**src/rtl/arb_pkg.sv**
```systemverilog
// Shared types and default widths for the IF/DM memory port arbiter.
// Imported by the arbiter top and the port steering mux.
package arb_pkg;

   localparam int unsigned ADDR_W_DEF     = 64;
   localparam int unsigned DATA_W_DEF     = 64;
   localparam int unsigned MAX_CONSEC_DEF = 4;

   typedef enum logic [1:0] {
      IDLE     = 2'd0,
      SERVE_IF = 2'd1,
      SERVE_DM = 2'd2
   } arb_state_e;

   typedef enum logic {
      OWN_IF = 1'b0,
      OWN_DM = 1'b1
   } owner_e;

   // Owner select is a pure function of the registered state.
   function automatic owner_e owner_of(input arb_state_e state);
      return (state == SERVE_DM) ? OWN_DM : OWN_IF;
   endfunction

endpackage : arb_pkg

```
**src/rtl/mem_port_mux.sv**
```systemverilog
// Bit-sliced 2:1 steering of address, write data and write strobe onto the
// shared memory port. Every output is forced to zero while no access is active.
module mem_port_mux
   import arb_pkg::*;
#(
   parameter int unsigned ADDR_W = ADDR_W_DEF,
   parameter int unsigned DATA_W = DATA_W_DEF
) (
   input  logic              en,
   input  owner_e            sel,
   input  logic [ADDR_W-1:0] if_addr,
   input  logic [ADDR_W-1:0] dm_addr,
   input  logic [DATA_W-1:0] dm_wdata,
   input  logic              dm_we,
   output logic [ADDR_W-1:0] mem_addr,
   output logic [DATA_W-1:0] mem_wdata,
   output logic              mem_we
);

   logic sel_if;
   logic sel_dm;

   assign sel_if = en & (sel == OWN_IF);
   assign sel_dm = en & (sel == OWN_DM);

   for (genvar i = 0; i < ADDR_W; i++) begin : g_addr
      assign mem_addr[i] = (sel_if & if_addr[i]) | (sel_dm & dm_addr[i]);
   end

   // IF never writes, so only the DM leg contributes to write data.
   for (genvar i = 0; i < DATA_W; i++) begin : g_wdata
      assign mem_wdata[i] = sel_dm & dm_wdata[i];
   end

   assign mem_we = sel_dm & dm_we;

endmodule : mem_port_mux

```
**src/rtl/mem_port_arbiter.sv**
```systemverilog
// Shares one memory port between IF (requester 0) and DM (requester 1): DM has
// priority, a consecutive-grant counter bounds IF starvation, rdata is captured per requester.
module mem_port_arbiter
   import arb_pkg::*;
#(
   parameter int unsigned ADDR_W     = ADDR_W_DEF,
   parameter int unsigned DATA_W     = DATA_W_DEF,
   parameter int unsigned MAX_CONSEC = MAX_CONSEC_DEF
) (
   input  logic              clk,
   input  logic              rst_n,
   input  logic              if_req,
   input  logic [ADDR_W-1:0] if_addr,
   output logic              if_done,
   output logic [DATA_W-1:0] if_rdata,
   input  logic              dm_req,
   input  logic              dm_we,
   input  logic [ADDR_W-1:0] dm_addr,
   input  logic [DATA_W-1:0] dm_wdata,
   output logic              dm_done,
   output logic [DATA_W-1:0] dm_rdata,
   output logic              mem_valid,
   output logic              mem_we,
   output logic [ADDR_W-1:0] mem_addr,
   output logic [DATA_W-1:0] mem_wdata,
   input  logic [DATA_W-1:0] mem_rdata,
   input  logic              mem_ready,
   output logic              stall_if,
   output logic              stall_dm
);

   localparam int unsigned      CNT_W   = $clog2(MAX_CONSEC + 1);
   localparam logic [CNT_W-1:0] CNT_MAX = CNT_W'(MAX_CONSEC);
   localparam logic [CNT_W-1:0] CNT_ONE = CNT_W'(1);

   arb_state_e        state_q,      state_d;
   logic [CNT_W-1:0]  consec_cnt_q, consec_cnt_d;
   logic              if_done_q,    if_done_d;
   logic              dm_done_q,    dm_done_d;
   logic [DATA_W-1:0] if_rdata_q,   if_rdata_d;
   logic [DATA_W-1:0] dm_rdata_q,   dm_rdata_d;

   logic              if_starved;

   // IF has waited through MAX_CONSEC DM grants and must win the next tie.
   assign if_starved = if_req && (consec_cnt_q == CNT_MAX);

   always_comb begin
      // NOTE: every signal assigned here gets a default first, so no path leaves one unassigned and no latch is inferred.
      state_d      = state_q;
      consec_cnt_d = consec_cnt_q;
      if_done_d    = 1'b0;
      dm_done_d    = 1'b0;
      if_rdata_d   = if_rdata_q;
      dm_rdata_d   = dm_rdata_q;

      unique case (state_q)
         IDLE: begin
            if (dm_req && !if_starved) begin
               state_d = SERVE_DM;
               if (!if_req) begin
                  consec_cnt_d = '0;
               end else if (consec_cnt_q != CNT_MAX) begin
                  consec_cnt_d = consec_cnt_q + CNT_ONE;
               end
            end else if (if_req) begin
               state_d      = SERVE_IF;
               consec_cnt_d = '0;
            end
         end

         SERVE_IF: begin
            if (mem_ready) begin
               if_rdata_d = mem_rdata;
               if_done_d  = 1'b1;
               state_d    = IDLE;
            end
         end

         // A DM write captures mem_rdata as well; the value is simply unused.
         SERVE_DM: begin
            if (mem_ready) begin
               dm_rdata_d = mem_rdata;
               dm_done_d  = 1'b1;
               state_d    = IDLE;
            end
         end

         default: state_d = IDLE;
      endcase
   end

   always_ff @(posedge clk or negedge rst_n) begin
      if (!rst_n) begin
         state_q      <= IDLE;
         consec_cnt_q <= '0;
         if_done_q    <= 1'b0;
         dm_done_q    <= 1'b0;
         // NOTE: the rdata holding registers are reset too, so both outputs read zero until their first capture.
         if_rdata_q   <= '0;
         dm_rdata_q   <= '0;
      end else begin
         // NOTE: non-blocking assignments so every flop samples the pre-edge value of its neighbours.
         state_q      <= state_d;
         consec_cnt_q <= consec_cnt_d;
         if_done_q    <= if_done_d;
         dm_done_q    <= dm_done_d;
         if_rdata_q   <= if_rdata_d;
         dm_rdata_q   <= dm_rdata_d;
      end
   end

   // Decoded straight from the state flop so an async reset drops it at once.
   assign mem_valid = (state_q != IDLE);

   mem_port_mux #(
      .ADDR_W (ADDR_W),
      .DATA_W (DATA_W)
   ) u_mux (
      .en        (mem_valid),
      .sel       (owner_of(state_q)),
      .if_addr   (if_addr),
      .dm_addr   (dm_addr),
      .dm_wdata  (dm_wdata),
      .dm_we     (dm_we),
      .mem_addr  (mem_addr),
      .mem_wdata (mem_wdata),
      .mem_we    (mem_we)
   );

   assign if_done  = if_done_q;
   assign dm_done  = dm_done_q;
   assign if_rdata = if_rdata_q;
   assign dm_rdata = dm_rdata_q;
   assign stall_if = if_req & ~if_done_q;
   assign stall_dm = dm_req & ~dm_done_q;

endmodule : mem_port_arbiter

```
**config.mk**
```make
export PLATFORM = ihp-sg13g2
export DESIGN_NAME = mem_port_arbiter
export DESIGN_NICKNAME = d
export VERILOG_FILES = /design/src/rtl/arb_pkg.sv /design/src/rtl/mem_port_mux.sv /design/src/rtl/mem_port_arbiter.sv
export SDC_FILE = /design/constraint.sdc
export NUM_CORES = 1
export LEC_CHECK = 0
export ABC_AREA = 1
export CELL_PAD_IN_SITES_DETAIL_PLACEMENT = 2
export CELL_PAD_IN_SITES_GLOBAL_PLACEMENT = 2
export CORE_UTILIZATION = 38
export DETAILED_ROUTE_END_ITERATION = 8
export DONT_BUFFER_PORTS = 1
export GPL_TIMING_DRIVEN = 0
export PLACE_DENSITY = 0.87
export SLEW_MARGIN = 20
export SYNTH_ARGS = -nofsm -noshare
export SYNTH_HDL_FRONTEND = slang
export SYNTH_HIERARCHICAL = 1
export SYNTH_SLANG_ARGS = --single-unit
export TNS_END_PERCENT = 10
```
**constraint.sdc**
```tcl
create_clock -name clk -period 2.65 [get_ports clk]
set_input_delay 0.1325 -clock clk [delete_from_list [all_inputs] [get_ports clk]]
set_output_delay 0.1325 -clock clk [all_outputs]
set_load 0.005 [all_outputs]
```
==> summary.txt, run 1 <==
Outcome
  – Failing checks: negative hold slack, max-fanout violations
  – Status: finished, violations left

Die
  – Tap cell count: 0
  – Initial Util: 0.386
  – Die Width: 219 um
  – Die height: 219 um
  – CORE AREA: 33300 sq um
  – Die area: 47900 sq um
  – Core Rows: 48
  – Num ports: 524

Power and ir drop
  – Seq pwr share: 0.448
  – Cell area power density: 648 nW/um^2
  – Leak pwr: 1190 nW
  – Sw Share: 0.324
  – Internal power: 0.00704 W
  – Switch Pwr: 0.00337 W
  – Worst ir drop on vdd: 0.0133 V
  – Comb power frac: 0.299
  – Clock network fraction of design power: 0.253

Synthesis
  – Sequential share of the synthesized area: 0.515
  – Largest family of logic cells by synthesized area: simple AND/OR/NAND/NOR gates
  – Compound-Gate Fraction of Synth Area: 0.0918
  – Simple-gate share of the synthesized area: 0.280
  – Ys flop type: dfrbpq_1
  – Most frequent cell after synthesis: nand2_1
  – Syn Area/Cell: 15.6 sq um
  – Number of warnings issued by yosys: 4
  – Mapped Area: 12800 sq um
  – Library cells used by synthesis: 16
  – Yosys reg bits: 135
  – Area share of the largest cell type after synthesis: 0.515
  – Area contributors post-synth: dfrbpq_1 51%, nand2_1 12%, nand3_1 9.3%
  – Multiplexer area fraction after synthesis: 0
  – Cell taking the most area after synthesis: dfrbpq_1
  – Post-synthesis xor/xnor area fraction: 0
  – Cells after Synth: 824
  – Net Count, Synth: 1086
  – Post-synth top cells: 206 x nand2_1, 135 x dfrbpq_1, 132 x nand3_1, 130 x o21ai_1, 77 x inv_1

Timing
  – Unrepaired setup endpoints after global routing: no
  – Least-Margin Pin Slew: 0.602 ns
  – Slew Viols, Final: 0
  – Setup Skew: 0.00710 ns
  – Final Setup Violations: 0
  – Period utilisation layout: 0.744
  – Hold WS: -0.0928 ns
  – Relative slew margins: 0.760
  – Final Hold Viols: 64
  – Max-fanout violation count: 4
  – Fmax achieved: 507 MHz
  – TNS Setup: 0 ns
  – Min cycle time layout: 1.97 ns

Drt
  – Routed vias: 7027
  – First-pass DRT Iterations: 4
  – DRC viols: 0
  – Final antenna-violating net count: 0
  – DRT iter0 DRCs: 638
  – Wire per inst: 51.5 um
  – Vias per cell: 6.92
  – Routed WL: 52400 um

Critical path
  – Reg2reg setup slack: 1.09 ns
  – Critical Path Start Type: flop
  – Kind of critical path: flop to output pin
  – CP Max Fanout: 8
  – Data required time of the worst path: 2.52 ns
  – CP Data Arrival Time: 1.84 ns
  – Crit. End Element: output pin

Clocking
  – Post_cts resized: 0
  – Clk slew on worst S/H paths: 0.03 ns
  – Clock root buffer: buf_8
  – H-tree depth: 5
  – Max clock buf depth: 3
  – CTS sink count: 135
  – CTS tree: built
  – Total CTS buffers: 49
  – Worst skew pair latency: 0.37 ns

Global routing
  – Vias in the first global route: 7032
  – Antenna violations before repair: 0
  – Largest net degree at the start of global routing: 136
  – All-Layer GR Usage: 0.132
  – First-pass GRT wire length: 68600 um
  – Grt ovf: 0

Layout
  – Fraction of layout cells with a size suffix above 1: 0.163
  – Area growth from synthesis to layout: 25.1%
  – # nets final: 1273
  – N_diodes: 0
  – Layout Cells excl Fill: 1016

Placement
  – Port bufs: 0
  – Final HPWL DP: 35500 um
  – Placed cells: 886
  – Gp weighted congestion: 0.632

Hold path
  – HP Class: primary input to async pin

Flow run
  – Number of max-cap violations: 0
-- path summary, 6_finish.rpt --
path / startpoint / to / cells after the start
worst min register to register: if_rdata[0] / if_rdata[0] / 2
worst max-delay path: state_q[0] / mem_addr[9] / 8
worst max register to register: state_q[1] / dm_rdata[37] / 8
max in group asynchronous: rst_n / if_rdata[15] / 1
worst min-delay path: rst_n / if_rdata[12] / 0
min in group clk: if_req / consec_cnt_q[0] / 4
-- timing repair --
action / CTS / global route
endpoints found under the hold margin: 237 / 20
hold buffers: 66 / 7
setup buffers: 0 / 0
-- cell usage in the layout (no fill, tap or decap) --
cell           count
nand2_1          206
dfrbpq_1         135
nand3_1          132
o21ai_1          130
inv_1             84
dlygate4sd3_1     72
buf_1             65
buf_8             59
nor2b_2           50
buf_2             18
buf_16            17
buf_4             16
nor2b_1           15
nor2_1            10
nand2_2            3
nor2_2             2
nor3_1             1
inv_4              1
-- critical path: stages (launching register included) --
cell and delay, ns:
dfrbpq_1 0.20, inv_1 0.06, nand2_1 0.19, buf_8 0.14
buf_1 0.29, buf_8 0.16, buf_1 0.20, nand3_1 0.14
nand2_1 0.10
-- per-stage QoR --
| step | setup slack [ns] | util | total power, W | area [sq um] | hold slack [ns] |
|---|---|---|---|---|---|
| global route | 0.496 | 0.483 | 0.0108 | 16100 | -0.00960 |
| global placement | 1.56 | 0.386 | 0.00711 | 12800 | 0.262 |
| detailed placement | 1.04 | 0.400 | 0.00744 | 13300 | 0.266 |
| CTS | 0.644 | 0.478 | 0.0101 | 15900 | -0.114 |
| finish | 0.679 | 0.483 | 0.0104 | 16100 | -0.0928 |
| floorplan | 1.80 | - | 0.00629 | 12800 | 0.230 |
-- sequential cells by signal (all words and copies together) (netlist names) --
| name | flops |
|---|---|
| consec_cnt_q | 3 |
| dm_done | 1 |
| dm_rdata | 64 |
| if_done | 1 |
| if_rdata | 64 |
| state_q | 2 |
-- power by group through the flow --
stage | logic, W | clock network, W | registers [W]
floorplan | 0.00200 | 0 | 0.00430
global placement | 0.00252 | 0 | 0.00460
detailed placement | 0.00284 | 0 | 0.00460
CTS | 0.00292 | 0.00255 | 0.00460
global route | 0.00339 | 0.00271 | 0.00472
finish | 0.00312 | 0.00263 | 0.00466
-- final cells by class --
type	instances	area, sq um
fillers	2050	17200
clock inverters	7	38.1
clock buffers	49	1500
inverters	78	430
repair buffers	136	1680
plain buffers	62	1020
flip-flops and latches	135	6610
multi-input cells	549	4780
-- metal layers --
layer	vias up	wire [um]	GRT usage
Metal2	3635	27200	0.333
Metal3	250	22600	0.199
Metal5	-	28	0.000291
Metal4	2	2520	0.00984
Metal1	3140	-	-
-- kinds of logic after synthesis --
logic type,count (synthesis)
compound gates,130
buf+inv,140
flops,135
simple gates,419
Note: power is estimated with default switching activity, not from simulation.
==> run 2: changes to the inputs <==
Settings changed: CORE_UTILIZATION 38 to 35, PLACE_DENSITY 0.87 to 0.81.
Clock period 2.65 ns to 2 ns, I/O delays scaled along.
==> run 2 against run 1 <==
Compared with the run above: the flow still finishes with violations (negative hold slack, max-fanout violations); sequential power is 32% higher; critical path depth is the same; first-iteration DRC count fell by 17%; sequential share of layout area decreased by 0.051 points; critical endpoint is now mem_addr[43].
==> summary.txt, run 2 (synthesized netlist as in run 1, its figures left out) <==
Clocking
  – CTS sink count: 135
  – Total CTS buffers: 49
  – Max clock buf depth: 3
  – Worst skew pair latency: 0.37 ns
  – Clk slew on worst S/H paths: 0.03 ns
  – Post-CTS Setup Bufs: 0
  – H-tree depth: 5
  – CTS tree: built
  – Clock root buffer: buf_8

Critical path
  – Critical Path Start Type: flop
  – Max stage delay on crit path: 0.20 ns
  – Slowest stage cell on the critical path: dfrbpq_1
  – Crit. End Element: output pin
  – Critical path, cell by cell: inv_1, nor2_2, buf_8, buf_2, buf_8, buf_1, nand3_1, nand2_1
  – Top delay family on crit path: buffers and inverters
  – CP Data Arrival Time: 1.69 ns
  – Worst reg2reg path depth: 8
  – CP Max Fanout: 8
  – R2r startpoint: state_q[1]
  – Data required time of the worst path: 1.90 ns
  – Worst Path Buf+Inv: 5
  – Crit Reg-Reg Endpoint: dm_rdata[16]
  – Reg2reg setup slack: 0.44 ns
  – Kind of critical path: flop to output pin
  – Most used cell, CP: buf_8

Die
  – Die area: 51300 sq um
  – Initial Util: 0.356
  – Core Rows: 50
  – Tap cell count: 0
  – Die height: 227 um
  – CORE AREA: 36100 sq um
  – Die Width: 227 um
  – Num ports: 524

Outcome
  – Status: finished, violations left
  – Failing checks: negative hold slack, max-fanout violations

Timing
  – Final Setup Violations: 0
  – Slew Viols, Final: 0
  – Setup Skew: 0.0173 ns
  – Min cycle time layout: 1.79 ns
  – Least-Margin Pin Slew: 0.586 ns
  – TNS Setup: 0 ns
  – Final Hold Viols: 35
  – Hold WS: -0.0241 ns
  – Fmax achieved: 560 MHz
  – Max-fanout violation count: 6
  – Unrepaired setup endpoints after global routing: no
  – Relative slew margins: 0.766
  – Period utilisation layout: 0.893

Power and ir drop
  – Total Power: 0.0137 W
  – Worst ir drop on vdd: 0.0145 V
  – Cell area power density: 855 nW/um^2
  – Leak pwr: 1370 nW

Layout
  – Final instance area: 16100 sq um
  – Most frequent cells in the layout: 205 x nand2_1, 135 x dfrbpq_1, 132 x nand3_1
  – Area growth from synthesis to layout: 25.2%
  – Fraction of layout cells with a size suffix above 1: 0.167
  – Layout Cells excl Fill: 1015
  – # nets final: 1272
  – # fillers: 2292
  – Most common cell after layout, fill and taps aside: nand2_1
  – N_diodes: 0

Global routing
  – Largest net degree at the start of global routing: 136
  – All-Layer GR Usage: 0.121
  – Antenna violations before repair: 0
  – Vias in the first global route: 7028
  – First-pass GRT wire length: 67800 um
  – Grt ovf: 0

Flow run
  – Number of max-cap violations: 0

Drt
  – Routed vias: 6880
  – DRT iter0 DRCs: 531
  – Wire per inst: 51.4 um
  – DRC viols: 0
  – First-pass DRT Iterations: 5
  – Vias per cell: 6.78
  – Final antenna-violating net count: 0
  – Routed WL: 52200 um

Placement
  – Gp weighted congestion: 0.618
  – Port bufs: 0
  – Placed cells: 885
  – Placement Cell Area: 13300 sq um
  – Final HPWL DP: 36000 um

Hold path
  – HP Class: primary input to async pin
## run 2: changes by cell type in the layout (fill, tap and decap cells not counted), sizes merged
cell	previous run	this run
dlygate4sd3	72	70
buf	175	176
## run 2: power breakdown
group	internal, W	total [W]	switching, W
Sequential	0.00532	0.00616	0.000836
Combinational	0.00162	0.00413	0.00251
Clock	0.00238	0.00346	0.00108
Total	0.00932	0.0137	0.00443
## run 2: repair_timing
item,CTS,global route
endpoints found under the hold margin,251,15
hold buffers,67,5
resized for setup,0,3
setup endpoints to repair,0,44
## run 2: area by class of cell
class	count	area, sq um	share of cell area
flip-flops and latches	135	6610	0.411
multi-input cells	549	4780	0.297
repair buffers	135	1690	0.105
clock buffers	49	1500	0.0935
plain buffers	62	1020	0.0636
inverters	78	430	0.0267
clock inverters	7	38.1	0.00237
## run 2: per-stage QoR
step | util | setup WS [ns]
after CTS | 0.441 | 0.0224
after global routing | 0.446 | 0.111
final | 0.446 | 0.214
after global placement | 0.356 | 0.923
after detailed placement | 0.368 | 0.397
after floorplan | - | 1.15
## run 2: layer usage
metal,wire length (um),global-route usage
Metal2,27100,0.301
Metal3,23400,0.193
Metal4,1630,0.00265
Metal5,8,0
## run 2: worst max path at each step
stage          startpoint      endpoint  slack (ns)  cells past startpoint
6_report       state_q[1]  mem_addr[43]        0.21                      8
5_1_grt        state_q[1]  mem_addr[13]        0.11                      8
4_1_cts        state_q[1]  mem_addr[61]        0.02                      8
3_5_place_dp   state_q[0]  mem_addr[22]        0.40                      8
3_3_place_gp   state_q[0]  mem_addr[15]        0.92                      6
2_1_floorplan  state_q[1]  dm_rdata[10]        1.15                      6
==> run 3: changes to the inputs <==
Settings changed: ABC_AREA 1 to default, CORE_UTILIZATION 35 to 38.
==> run 3 against run 2 <==
Compared with the run above: highest routed layer unchanged; register-to-register slack got worse by 0.04 ns; combinational power decreased by 13%; clock skew decreased by 0.0066 ns; cell count decreased by 32%; die area decreased by 9.5%; non-clock buffer count decreased by 55; hold slack improved by 0.033 ns; the run ends with max-fanout violations unresolved; sequential cell count unchanged; largest cell class unchanged; clock-buffer cell count unchanged.
==> summary.txt, run 3 <==
Timing
  – Period utilisation layout: 0.958
  – Fmax achieved: 522 MHz
  – Final Setup Violations: 0
  – Hold WS: 0.00851 ns
  – Max-fanout violation count: 3
  – Least-Margin Pin Slew: 0.363 ns
  – Setup Skew: 0.0107 ns
  – Slew Viols, Final: 0
  – Relative slew margins: 0.855
  – Min cycle time layout: 1.92 ns
  – Final Hold Viols: 0

Power and ir drop
  – Worst ir drop on vdd: 0.0133 V
  – Leak pwr: 1170 nW
  – Cell area power density: 874 nW/um^2

Critical path
  – CP Max Fanout: 8
  – Critical Path Start Type: flop
  – Crit. End Element: output pin
  – Top delay family on crit path: buffers and inverters
  – Most used cell, CP: buf_16
  – Max stage delay on crit path: 0.23 ns
  – Worst Path Buf+Inv: 4
  – Slowest stage cell on the critical path: nor2b_2
  – Data required time of the worst path: 1.90 ns
  – Kind of critical path: flop to output pin
  – Critical path, cell by cell: nor2b_2, buf_16, buf_2, buf_16, buf_1, mux2_1, and2_1
  – CP Data Arrival Time: 1.82 ns

Synthesis
  – Ys flop type: dfrbpq_1
  – Sequential share of the synthesized area: 0.534
  – Number of warnings issued by yosys: 4
  – Net Count, Synth: 789
  – Cell taking the most area after synthesis: dfrbpq_1
  – Library cells used by synthesis: 19
  – Post-synth top cells: 192 x mux2_1, 135 x dfrbpq_1, 130 x and2_1, 17 x buf_8, 7 x buf_16
  – Syn Area/Cell: 23.5 sq um
  – Most frequent cell after synthesis: mux2_1
  – Cells after Synth: 527
  – Yosys reg bits: 135
  – Area share of the largest cell type after synthesis: 0.534
  – Mapped Area: 12400 sq um
  – Area contributors post-synth: dfrbpq_1 53%, mux2_1 28%, and2_1 9.5%

Clocking
  – CTS tree: built
  – Post-CTS Setup Bufs: 0
  – Clk slew on worst S/H paths: 0.03 ns
  – Clock root buffer: buf_8
  – Total CTS buffers: 49
  – CTS sink count: 135
  – H-tree depth: 5
  – Worst skew pair latency: 0.37 ns
  – Max clock buf depth: 3

Drt
  – Final antenna-violating net count: 0
  – Routed vias: 4969
  – Wire per inst: 61.5 um
  – Vias per cell: 7.20
  – DRT iter0 DRCs: 229
  – DRC viols: 0
  – First-pass DRT Iterations: 4
  – Routed WL: 42400 um

Layout
  – N_diodes: 0
  – Area growth from synthesis to layout: 24.5%
  – Final instance area: 15400 sq um
  – # fillers: 1830
  – Most common cell after layout, fill and taps aside: mux2_1
  – Most frequent cells in the layout: 192 x mux2_1, 135 x dfrbpq_1, 130 x and2_1
  – Fraction of layout cells with a size suffix above 1: 0.126
  – Layout Cells excl Fill: 690
  – # nets final: 947

Die
  – Num ports: 524
  – Core Rows: 47
  – CORE AREA: 32000 sq um
  – Tap cell count: 0
  – Initial Util: 0.387
  – Die area: 46400 sq um
  – Die height: 216 um
  – Die Width: 216 um

Global routing
  – First-pass GRT wire length: 56600 um
  – Vias in the first global route: 5480
  – Antenna violations before repair: 0
  – Grt ovf: 0
  – Largest net degree at the start of global routing: 136
  – All-Layer GR Usage: 0.114

Placement
  – Placed cells: 555
  – Placement Cell Area: 12600 sq um
  – Port bufs: 0
  – Gp weighted congestion: 0.695
  – Final HPWL DP: 31200 um

Hold path
  – HP Class: primary input to async pin

Outcome
  – Status: finished, violations left
  – Failing checks: max-fanout violations

Flow run
  – Number of max-cap violations: 0
[run 3: layout make-up]
| cell class | count | area [sq um] | share of cell area |
|---|---|---|---|
| clock inverters | 7 | 38.1 | 0.00247 |
| repair buffers | 107 | 1500 | 0.0970 |
| flip-flops and latches | 135 | 6610 | 0.429 |
| plain buffers | 35 | 813 | 0.0527 |
| clock buffers | 49 | 1500 | 0.0976 |
| multi-input cells | 351 | 4920 | 0.319 |
| inverters | 6 | 32.7 | 0.00212 |
[run 3: per-layer routing]
layer | global-route usage | wire length, um | up-vias | share of wire
Metal4 | 0.00124 | 531 | 8 | 0.013
Metal3 | 0.181 | 18400 | 74 | 0.43
Metal1 | - | - | 2234 | -
Metal2 | 0.285 | 23400 | 2653 | 0.55
Metal5 | 0 | 75 | - | 0.0018
[run 3: worst paths after layout]
| path | slack, ns | start | endpoint | cells past startpoint |
|---|---|---|---|---|
| setup / recovery | 0.08 | state_q[1] | mem_addr[32] | 7 |
| setup reg to reg | 0.40 | state_q[0] | if_rdata[10] | 7 |
| hold reg to reg | 0.32 | consec_cnt_q[2] | consec_cnt_q[2] | 2 |
| min in group clk | 0.03 | mem_ready | dm_rdata[6] | 3 |
| max in group asynchronous | 1.78 | rst_n | if_rdata[11] | 2 |
| hold / removal | 0.009 | rst_n | dm_rdata[5] | 1 |
[run 3: power breakdown]
group | total, W | internal [W] | switching, W
combinational | 0.00361 | 0.00213 | 0.00147
clock | 0.00346 | 0.00238 | 0.00108
sequential | 0.00641 | 0.00550 | 0.000907
[run 3: through the flow]
| stage | power (W) | utilization | setup WS (ns) | setup TNS, ns |
|---|---|---|---|---|
| after global routing | 0.0140 | 0.482 | -0.0138 | -0.0220 |
| after global placement | 0.00944 | 0.387 | 0.870 | 0 |
| after floorplan | 0.00858 | - | 1.07 | 0 |
| after detailed placement | 0.00971 | 0.394 | 0.206 | 0 |
| after CTS | 0.0133 | 0.478 | 0.00867 | 0 |
| final | 0.0135 | 0.482 | 0.0838 | 0 |
[run 3: logic make-up (layout without fill, tap and decap cells)]
family,Yosys count,count (layout),synth area share
multiplexers,192,192,0.281
AND/OR/NAND/NOR,150,150,0.109
flip-flops,135,135,0.534
buffers and inverters,41,204,0.0683
AO/OA/AOI/OAI,9,9,0.00674
[run 3: what timing repair did]
action / 4_1_cts / 5_1_grt
setup endpoints to repair: 24 / 29
hold buffers: 70 / 2
hold endpoints to repair: 243 / 66
gates resized for setup: 1 / 3
[run 3: worst register-to-register path: cells and delay by family, from the launching register on]
family	cells	stage delay (ns)
muxes	1	0.24
and+or+nand+nor	2	0.17
buffers and inverters	4	0.87
DFF	1	0.21
